==> config.mk <==
export PLATFORM = asap7
export DESIGN_NAME = mshr_ctrl
export DESIGN_NICKNAME = d
export VERILOG_FILES = /design/src/rtl/mshr_ctrl_pkg.sv /design/src/rtl/mshr_ctrl_rr_arbiter.sv /design/src/rtl/mshr_ctrl.sv
export SDC_FILE = /design/constraint.sdc
export NUM_CORES = 1
export LEC_CHECK = 0
export BUFFER_PORTS_ARGS = -buffer_cell BUFx2_ASAP7_75t_R
export CORE_MARGIN = 3
export CORE_UTILIZATION = 55
export CORNER = WC
export DETAILED_ROUTE_END_ITERATION = 16
export PLACE_DENSITY_LB_ADDON = 0.08
export SLEW_MARGIN = 20
export SYNTH_ARGS = -nofsm -noshare
export SYNTH_HDL_FRONTEND = slang
export SYNTH_HIERARCHICAL = 1
export SYNTH_MINIMUM_KEEP_SIZE = 0
export SYNTH_SLANG_ARGS = --single-unit
==> constraint.sdc <==
# times in ps, capacitances in fF
create_clock -name clk -period 2640 [get_ports clk]
set_clock_uncertainty 5 [all_clocks]
set_input_delay 264 -clock clk [delete_from_list [all_inputs] [get_ports clk]]
set_output_delay 264 -clock clk [all_outputs]
set_load 0.5 [all_outputs]
==> src/rtl/mshr_ctrl_pkg.sv <==
// Shared L1 miss-handling definitions: op codes, MSHR entry states and
// line-address helper.
package mshr_ctrl_pkg;

   typedef enum logic [2:0] {
      NO_OP = 3'd0,
      LD    = 3'd1,
      ST    = 3'd2,
      RD    = 3'd3,
      WR    = 3'd4,
      RWITM = 3'd7
   } op_e;

   typedef enum logic [2:0] {
      S_IDLE   = 3'd0,
      S_WB_REQ = 3'd1,
      S_RD_REQ = 3'd2,
      S_WAIT   = 3'd3,
      S_FILL   = 3'd4
   } mshr_state_e;

   localparam int unsigned LINE_FN_W = 64;

   // Clears the offset bits; callers size-cast to their own address width.
   function automatic logic [LINE_FN_W-1:0] line_align(
      input logic [LINE_FN_W-1:0] addr,
      input int unsigned          offset_w
   );
      logic [LINE_FN_W-1:0] mask;
      mask = '1;
      mask = mask << offset_w;
      return addr & mask;
   endfunction

endpackage

==> src/rtl/mshr_ctrl_rr_arbiter.sv <==
// Round-robin grant over a request vector; pointer advances past the winner
// on accept, and an unaccepted grant is locked until it is taken.
module mshr_ctrl_rr_arbiter #(
   parameter int unsigned N     = 4,
   parameter int unsigned IDX_W = 2
) (
   input  logic             clk,
   input  logic             rst,
   input  logic [N-1:0]     i_req,
   input  logic             i_accept,
   output logic             o_valid,
   output logic [IDX_W-1:0] o_idx,
   output logic [N-1:0]     o_grant
);

   logic [IDX_W-1:0] r_ptr;
   logic             r_hold;
   logic [IDX_W-1:0] r_hold_idx;
   logic [IDX_W-1:0] w_cand;
   logic [IDX_W-1:0] w_pick;
   logic             w_found;

   always_comb begin
      w_cand  = '0;
      w_pick  = '0;
      w_found = 1'b0;
      for (int unsigned k = 0; k < N; k++) begin
         w_cand = r_ptr + IDX_W'(k);
         if (!w_found && i_req[w_cand]) begin
            w_found = 1'b1;
            w_pick  = w_cand;
         end
      end
      // A newly arriving request must not steal a grant that is still pending.
      o_valid = r_hold || w_found;
      o_idx   = r_hold ? r_hold_idx : w_pick;
      o_grant = '0;
      if (o_valid) o_grant[o_idx] = 1'b1;
   end

   always_ff @(posedge clk or posedge rst) begin
      if (rst) begin
         r_ptr      <= '0;
         r_hold     <= 1'b0;
         r_hold_idx <= '0;
      end else if (o_valid && i_accept) begin
         r_ptr  <= o_idx + 1'b1;
         r_hold <= 1'b0;
      end else begin
         r_hold     <= o_valid;
         r_hold_idx <= o_idx;
      end
   end

endmodule

==> src/rtl/mshr_ctrl.sv <==
// L1 miss-status holding registers: captures primary misses, sequences
// writeback/line requests to L2 and returns fills to the tag pipeline.
module mshr_ctrl
   import mshr_ctrl_pkg::*;
#(
   parameter int unsigned NUM_MSHR = 4,
   parameter int unsigned ADDR_W   = 32,
   parameter int unsigned OFFSET_W = 6,
   parameter int unsigned ID_W     = 2
) (
   input  logic              clk,
   input  logic              rst,
   input  logic              alloc_valid,
   input  logic [2:0]        alloc_op,
   input  logic [ADDR_W-1:0] alloc_addr,
   input  logic [3:0]        alloc_way,
   input  logic              alloc_wb,
   input  logic [ADDR_W-1:0] alloc_evict_addr,
   output logic [ID_W-1:0]   alloc_id,
   input  logic [ADDR_W-1:0] lookup_addr,
   output logic              mshr_hit,
   output logic              full,
   output logic              l2_req_valid,
   output logic [2:0]        l2_req_op,
   output logic [ADDR_W-1:0] l2_req_addr,
   output logic [ID_W-1:0]   l2_req_id,
   input  logic              l2_req_ready,
   input  logic              l2_resp_valid,
   input  logic [ID_W-1:0]   l2_resp_id,
   output logic              fill_valid,
   output logic [ADDR_W-1:0] fill_addr,
   output logic [3:0]        fill_way,
   output logic [2:0]        fill_op,
   output logic [ID_W-1:0]   fill_id,
   input  logic              fill_ready
);

   function automatic logic [ADDR_W-1:0] f_line(input logic [ADDR_W-1:0] a);
      return ADDR_W'(line_align(LINE_FN_W'(a), OFFSET_W));
   endfunction

   mshr_state_e       r_state     [NUM_MSHR];
   mshr_state_e       w_state_nxt [NUM_MSHR];
   logic [2:0]        r_op        [NUM_MSHR];
   logic [ADDR_W-1:0] r_addr      [NUM_MSHR];
   logic [ADDR_W-1:0] r_evict     [NUM_MSHR];
   logic [3:0]        r_way       [NUM_MSHR];
   logic              r_fill_hold;
   logic [ID_W-1:0]   r_fill_idx;

   logic              w_free_found;
   logic [ID_W-1:0]   w_free_idx;
   logic [ADDR_W-1:0] w_alloc_line;
   logic [ADDR_W-1:0] w_lookup_line;
   logic              w_alloc_match;
   logic              w_alloc_go;
   logic [NUM_MSHR-1:0] w_req_vec;
   logic              w_arb_valid;
   logic [ID_W-1:0]   w_arb_idx;
   logic [NUM_MSHR-1:0] w_arb_grant;
   logic              w_req_hs;
   logic              w_fill_any;
   logic [ID_W-1:0]   w_fill_lo;
   logic              w_fill_valid;
   logic [ID_W-1:0]   w_fill_idx;

   // Free-slot search and address matching use registered state only, so an
   // entry allocated or freed this cycle is invisible until the next one.
   always_comb begin
      w_free_found  = 1'b0;
      w_free_idx    = '0;
      w_alloc_match = 1'b0;
      mshr_hit      = 1'b0;
      w_req_vec     = '0;
      w_fill_any    = 1'b0;
      w_fill_lo     = '0;
      w_alloc_line  = f_line(alloc_addr);
      w_lookup_line = f_line(lookup_addr);
      for (int unsigned i = 0; i < NUM_MSHR; i++) begin
         if (r_state[i] == S_IDLE) begin
            if (!w_free_found) begin
               w_free_found = 1'b1;
               w_free_idx   = ID_W'(i);
            end
         end else begin
            if (r_addr[i] == w_alloc_line)  w_alloc_match = 1'b1;
            if (r_addr[i] == w_lookup_line) mshr_hit      = 1'b1;
         end
         w_req_vec[i] = (r_state[i] == S_WB_REQ) || (r_state[i] == S_RD_REQ);
         if (r_state[i] == S_FILL && !w_fill_any) begin
            w_fill_any = 1'b1;
            w_fill_lo  = ID_W'(i);
         end
      end
      full       = !w_free_found;
      w_alloc_go = alloc_valid && (alloc_op == LD || alloc_op == ST) &&
                   w_free_found && !w_alloc_match;
      alloc_id   = w_alloc_go ? w_free_idx : '0;
   end

   mshr_ctrl_rr_arbiter #(
      .N     (NUM_MSHR),
      .IDX_W (ID_W)
   ) u_arb (
      .clk      (clk),
      .rst      (rst),
      .i_req    (w_req_vec),
      .i_accept (l2_req_ready),
      .o_valid  (w_arb_valid),
      .o_idx    (w_arb_idx),
      .o_grant  (w_arb_grant)
   );

   assign w_req_hs     = w_arb_valid && l2_req_ready;
   assign w_fill_valid = r_fill_hold || w_fill_any;
   assign w_fill_idx   = r_fill_hold ? r_fill_idx : w_fill_lo;

   always_comb begin
      l2_req_valid = w_arb_valid;
      l2_req_op    = '0;
      l2_req_addr  = '0;
      l2_req_id    = '0;
      if (w_arb_valid) begin
         l2_req_id = w_arb_idx;
         if (r_state[w_arb_idx] == S_WB_REQ) begin
            l2_req_op   = WR;
            l2_req_addr = r_evict[w_arb_idx];
         end else begin
            l2_req_op   = (r_op[w_arb_idx] == ST) ? RWITM : RD;
            l2_req_addr = r_addr[w_arb_idx];
         end
      end
      fill_valid = w_fill_valid;
      fill_addr  = '0;
      fill_way   = '0;
      fill_op    = '0;
      fill_id    = '0;
      if (w_fill_valid) begin
         fill_addr = r_addr[w_fill_idx];
         fill_way  = r_way[w_fill_idx];
         fill_op   = r_op[w_fill_idx];
         fill_id   = w_fill_idx;
      end
   end

   always_comb begin
      for (int unsigned i = 0; i < NUM_MSHR; i++) begin
         w_state_nxt[i] = r_state[i];
         case (r_state[i])
            S_IDLE:
               if (w_alloc_go && w_free_idx == ID_W'(i))
                  w_state_nxt[i] = alloc_wb ? S_WB_REQ : S_RD_REQ;
            S_WB_REQ:
               if (w_req_hs && w_arb_grant[i]) w_state_nxt[i] = S_RD_REQ;
            S_RD_REQ:
               if (w_req_hs && w_arb_grant[i]) w_state_nxt[i] = S_WAIT;
            S_WAIT:
               if (l2_resp_valid && l2_resp_id == ID_W'(i)) w_state_nxt[i] = S_FILL;
            S_FILL:
               if (w_fill_valid && fill_ready && w_fill_idx == ID_W'(i))
                  w_state_nxt[i] = S_IDLE;
            default:
               w_state_nxt[i] = S_IDLE;
         endcase
      end
   end

   always_ff @(posedge clk or posedge rst) begin
      if (rst) begin
         for (int unsigned i = 0; i < NUM_MSHR; i++) begin
            r_state[i] <= S_IDLE;
            r_op[i]    <= '0;
            r_addr[i]  <= '0;
            r_evict[i] <= '0;
            r_way[i]   <= '0;
         end
         r_fill_hold <= 1'b0;
         r_fill_idx  <= '0;
      end else begin
         for (int unsigned i = 0; i < NUM_MSHR; i++) begin
            r_state[i] <= w_state_nxt[i];
         end
         if (w_alloc_go) begin
            r_op[w_free_idx]    <= alloc_op;
            r_addr[w_free_idx]  <= w_alloc_line;
            r_evict[w_free_idx] <= f_line(alloc_evict_addr);
            r_way[w_free_idx]   <= alloc_way;
         end
         r_fill_hold <= w_fill_valid && !fill_ready;
         r_fill_idx  <= w_fill_idx;
      end
   end

endmodule

==> results.sh, run 1 <==
export IMPL_worst_ep_required_time_ps=2371
export IMPL_hold_buffers=0
export IMPL_routedLengthm2_mm=2.86
export IMPL_cts_resized=0
export IMPL_synthTopCellsByArea="DFFASRHQNx1 35%, XNOR2x2 11%, OA21x2 10%, AO21x1 8.4%, OA211x2 6.3%"
export IMPL_combPwrFrac=0.691
export IMPL_crit_path_start_kind="register"
export IMPL_fin_util=0.606
export IMPL_pwr_share_clk=0.078
export IMPL_yosys_area_top_type="DFFASRHQNx1"
export IMPL_root_buffer="BUFx8"
export IMPL_n_antenna_cell=0
export IMPL_yosysUniqueCellTypes=43
export IMPL_die_width_um=28.3
export IMPL_drive_gt1_frac=0.425
export IMPL_endpoint_kind="primary output"
export IMPL_syn_area_um2=275
export IMPL_remaining_drc_errors=0
export IMPL_r2r_end="r_addr[11]"
export IMPL_wl_m3_mm=3.64
export IMPL_min_period_ps=1605
export IMPL_slew_headroom=0.212
export IMPL_m4WireLength_mm=1.61
export IMPL_reg2reg_from="r_state[7]"
export IMPL_crit_arrival_ps=1336
export IMPL_grtUsageTotal=0.121
export IMPL_drv_cap=0
export IMPL_postCtsSetupBuffers=0
export IMPL_switching_share=0.400
export IMPL_grt_max_degree=106
export IMPL_finalMaxSlewViolations=0
export IMPL_p_seq_frac=0.231
export IMPL_synth_seq_area_share=0.353
export IMPL_first_pass_iters=4
export IMPL_wirelength_mm=8.45
export IMPL_finalCritPeriodShare=0.608
export IMPL_coreArea_um2=488
export IMPL_setup_worst_path_end="l2_req_addr[6]"
export IMPL_critPathKind="reg2out"
export IMPL_setup_viol=0
export IMPL_clockBufferDepth=3
export IMPL_ant_nets=0
export IMPL_vias=21600
export IMPL_htreeDepth=1
export IMPL_peakVddDrop_uv=1220
export IMPL_rsz0062_at_grt="false"
export IMPL_leakage_uw=2.79
export IMPL_final_common_cell="OA21x2"
export IMPL_std_cell_rows=81
export IMPL_placement_io_buffers=165
export IMPL_status="completed"
export IMPL_final_cell_mix="271 x OA21x2, 269 x INVx1, 264 x AO21x1"
export IMPL_layout_nets=2479
export IMPL_vias_per_cell=8.50
export IMPL_cts_buffers=17
export IMPL_syn_instance_count=2104
export IMPL_first_iter_violations=591
export IMPL_worstRegToRegCells=9
export IMPL_fmax_mhz=623
export IMPL_power_density_nw_per_um2=3020
export IMPL_p_switching_uw=357
export IMPL_cts_num_sinks=256
export IMPL_worst_slew_pin_slew_ps=252
export IMPL_synth_area_per_cell_um2=0.131
export IMPL_startpoint="r_state[4]"
export IMPL_start_util=0.563
export IMPL_clk_latency_ps=125
export IMPL_hold_viol=0
export IMPL_rrSetupSlack_ps=1739
export IMPL_cp_max_fo=74
export IMPL_yosysWarnings=33
export IMPL_place_congestion=0.669
export IMPL_ys_ff_latch=256
export IMPL_min_delay_path_class="reg2reg"
export IMPL_grt_pass1_wl_mm=11.9
export IMPL_drt_wirelength_per_cell_um=3.33
export IMPL_grt_pass1_vias=18200
export IMPL_synthToLayoutAreaGrowth_pct=7.63
export IMPL_dieArea_um2=804
export IMPL_grt_remaining_overflow=0
export IMPL_dpl_hpwl_mm=6.20
export IMPL_die_y_um=28.3
export IMPL_synth_top_cell_area_share=0.353
export IMPL_cts_tree="built"
export IMPL_p_int_uw=534
export IMPL_fin_setup_tns_ps=0
export IMPL_io_pins=196
export IMPL_clkTransAtPathRegs_ps=23
## critical path: stages, from the launching register on
cell and delay, ps:
DFFASRHQNx1 133, XOR2x2 70, NAND2x1 16, INVx1 66, INVx5 26, OA211x2 52, OR4x1 57, OA211x2 112
INVx2 93, AND4x1 59, OR3x1 42, BUFx2 101, BUFx5 125, AO21x1 60, OA211x2 41, OR3x1 25
OA211x2 42, BUFx2 30
## stage by stage
step	hold slack [ps]	power (uW)	worst slack [ps]	cells	cell area, um^2
floorplan	75.9	725	1152	2369	286
global placement	80.0	803	1223	2503	287
detailed placement	80.6	809	1214	2503	287
CTS	80.5	879	1077	2532	294
global route	82.7	923	1013	2539	296
finish	81.6	894	1035	2539	296
## synth_stat cells, drive strengths merged
master     number
OA33            3
OA211         148
AOI21           6
NOR3            3
OA21          271
OA31            1
TIELO           1
NAND2          28
OA222           2
INV           273
TIEHI           2
NOR2           18
OR4            47
OR5            14
OAI22          36
OR2           121
OR3            75
AO22            4
AND3           54
XOR2            6
DFFASRHQN     256
AO21          265
AO221           2
OAI21           3
AO31            1
BUF           226
XNOR2         203
AND4           12
AO32            2
AND2           18
OA22            2
NAND3           1
## worst min-delay path by stage
stage / from / endpoint / slack [ps] / cells after the start
after global routing: r_op[4] / r_op[4] / 83 / 1
final: r_op[4] / r_op[4] / 82 / 1
after detailed placement: r_op[4] / r_op[4] / 81 / 1
after CTS: r_op[4] / r_op[4] / 81 / 1
after floorplan: r_op[1] / r_op[1] / 76 / 1
after global placement: r_op[1] / r_op[1] / 80 / 1
## area by class of cell
type	instances	area [um^2]
fillers	2753	192
multi-input cells	1346	147
flip-flops and latches	256	97.0
repair buffers	205	16.9
inverters	273	12.1
tie cells	268	11.7
clock buffers	21	5.61
well taps	162	4.72
clock inverters	8	0.919
## logic make-up (layout without fill, tap and decap cells)
logic type	count (synthesis)	count (layout)	synth area share
DFF	256	256	0.353
buffers and inverters	499	507	0.112
xor gates and xnor gates	209	209	0.123
and+or+nand+nor	391	391	0.131
other	3	268	0.000478
AOI/OAI and AO/OA	746	746	0.280
## power by group through the flow
stage	logic, uW	registers [uW]	clock network (uW)
6_report	618	206	69.9
5_1_grt	642	208	72.5
4_1_cts	604	205	69.9
3_5_place_dp	602	207	0
3_3_place_gp	597	206	0
2_1_floorplan	531	194	0
## state kept, by name (all words and copies together) (netlist names)
register and flops:
r_addr 104, r_evict 104, r_fill_hold 1, r_fill_idx 2, r_op 12, r_state 12
r_way 16, u_arb/r_hold 1, u_arb/r_hold_idx 2, u_arb/r_ptr 2
## layer usage
metal,GRT usage,up-vias,part of all wire
M7,0,-,0
M5,0.0305,2,0.040
M1,-,7319,-
M2,0.286,11900,0.34
M4,0.0623,194,0.19
M3,0.218,2130,0.43
M6,0,0,0.00036
Power figures use the tool's default switching activity.
==> run 2, diff against run 1 <==
clock period = 1604 ps   (was 2640 ps; I/O delays follow)
==> results.sh, run 2 (synthesis gave the netlist of run 1 again) <==
export IMPL_place_ws_ps=331
export IMPL_leakage_uw=2.81
export IMPL_die_y_um=28.3
export IMPL_n_antenna_cell=0
export IMPL_crit_arrival_ps=1252
export IMPL_place_congestion=0.663
export IMPL_worst_ep_required_time_ps=1439
export IMPL_wirelength_mm=8.54
export IMPL_cts_tree="built"
export IMPL_layout_nets=2479
export IMPL_cts_resized=0
export IMPL_slew_headroom=0.214
export IMPL_vias=21800
export IMPL_postCtsSetupBuffers=0
export IMPL_status="completed"
export IMPL_drt_wirelength_per_cell_um=3.36
export IMPL_vias_per_cell=8.58
export IMPL_pwr_share_clk=0.081
export IMPL_io_pins=196
export IMPL_placement_io_buffers=165
export IMPL_finalMaxSlewViolations=0
export IMPL_setup_viol=0
export IMPL_hold_buffers=0
export IMPL_root_buffer="BUFx8"
export IMPL_remaining_drc_errors=0
export IMPL_endpoint_kind="primary output"
export IMPL_min_delay_path_class="in2async"
export IMPL_dpl_hpwl_mm=6.24
export IMPL_r2r_end="r_evict[41]"
export IMPL_ant_nets=0
export IMPL_reg2reg_from="r_state[1]"
export IMPL_coreArea_um2=488
export IMPL_worstRegToRegCells=9
export IMPL_grt_pass1_vias=18200
export IMPL_first_iter_violations=702
export IMPL_clockBufferDepth=3
export IMPL_clk_latency_ps=128
export IMPL_worst_slew_pin_slew_ps=252
export IMPL_drv_cap=0
export IMPL_switching_share=0.398
export IMPL_std_cell_rows=81
export IMPL_clkTransAtPathRegs_ps=22
export IMPL_htreeDepth=1
export IMPL_combPwrFrac=0.690
export IMPL_drive_gt1_frac=0.425
export IMPL_dieArea_um2=804
export IMPL_p_seq_frac=0.229
export IMPL_crit_path_start_kind="register"
export IMPL_hold_viol=0
export IMPL_finalCritPeriodShare=0.884
export IMPL_grt_max_degree=106
export IMPL_fmax_mhz=705
export IMPL_grt_remaining_overflow=0
export IMPL_power_density_nw_per_um2=5010
export IMPL_total_power_uw=1480
export IMPL_final_common_cell="OA21x2"
export IMPL_p_switching_uw=590
export IMPL_die_width_um=28.3
export IMPL_critPathKind="reg2out"
export IMPL_grtUsageTotal=0.122
export IMPL_synthToLayoutAreaGrowth_pct=7.73
export IMPL_setup_ws_ps=187
export IMPL_first_pass_iters=4
export IMPL_fin_hold_ws_ps=47.4
export IMPL_cts_num_sinks=256
export IMPL_cts_buffers=17
export IMPL_final_cell_mix="271 x OA21x2, 269 x INVx1, 264 x AO21x1"
export IMPL_grt_pass1_wl_mm=12.1
export IMPL_cp_max_fo=80
export IMPL_fin_setup_tns_ps=0
export IMPL_p_int_uw=889
export IMPL_rrSetupSlack_ps=687
export IMPL_min_period_ps=1417
export IMPL_peakVddDrop_uv=2710
export IMPL_top_regs="r_addr (104), r_evict (104), r_way (16)"
export IMPL_start_util=0.563
export IMPL_rsz0062_at_grt="false"
## run 2: cell count changes in the layout (fill, tap and decap cells not counted), sizes merged
cell / delta
INV: -5
CKINVDC: -1
BUF: +7
## run 2: area by class of cell
| class | count | area, um^2 |
|---|---|---|
| sequential | 256 | 97.0 |
| clock inverter | 2 | 0.219 |
| clock buffer | 28 | 6.52 |
| timing repair buffer | 205 | 17.0 |
| inverter | 273 | 12.1 |
| multi-input combinational | 1346 | 147 |
| tie | 268 | 11.7 |
| fill | 2762 | 192 |
| tap | 162 | 4.72 |
## run 2: per-stage QoR
stage | util | area, um^2 | std cells
floorplan | - | 286 | 2369
global placement | 0.588 | 287 | 2501
detailed placement | 0.589 | 287 | 2503
CTS | 0.603 | 294 | 2533
global route | 0.607 | 296 | 2540
finish | 0.607 | 296 | 2540
## run 2: per-layer routing
| layer | vias up | global-route usage | wire length [um] |
|---|---|---|---|
| M4 | 190 | 0.0556 | 1660 |
| M7 | - | 0 | 0 |
| M5 | 2 | 0.0282 | 320 |
| M2 | 12100 | 0.297 | 2860 |
| M1 | 7319 | - | - |
| M6 | 0 | 0 | 0 |
| M3 | 2220 | 0.222 | 3700 |
## run 2: worst max-delay path, stage by stage (launching register included)
cell,delay (ps)
DFFASRHQNx1,132
XOR2x2,70
NAND2x1,17
INVx1,66
INVx5,25
OA211x2,52
OR4x1,58
OA211x2,83
INVx2,87
AND4x1,64
OR3x1,47
BUFx5,90
BUFx2,118
AO21x1,51
OA211x2,40
OR3x1,24
OA211x2,43
BUFx2,30
## run 2: how the worst max path moves through the flow
stage,from,end,cells after the start
2_1_floorplan,rst,r_addr[102],1
3_3_place_gp,r_state[4],l2_req_addr[26],17
3_5_place_dp,r_state[4],l2_req_addr[21],17
4_1_cts,r_state[4],l2_req_addr[21],17
5_1_grt,r_state[4],l2_req_addr[21],17
6_report,r_state[4],l2_req_addr[21],17
## run 2: power groups by stage
stage | Sequential (uW) | Clock [uW] | Combinational [uW]
6_report | 340 | 120 | 1020
3_5_place_dp | 341 | 0 | 990
4_1_cts | 337 | 120 | 993
3_3_place_gp | 339 | 0 | 981
2_1_floorplan | 318 | 0 | 873
5_1_grt | 343 | 125 | 1060
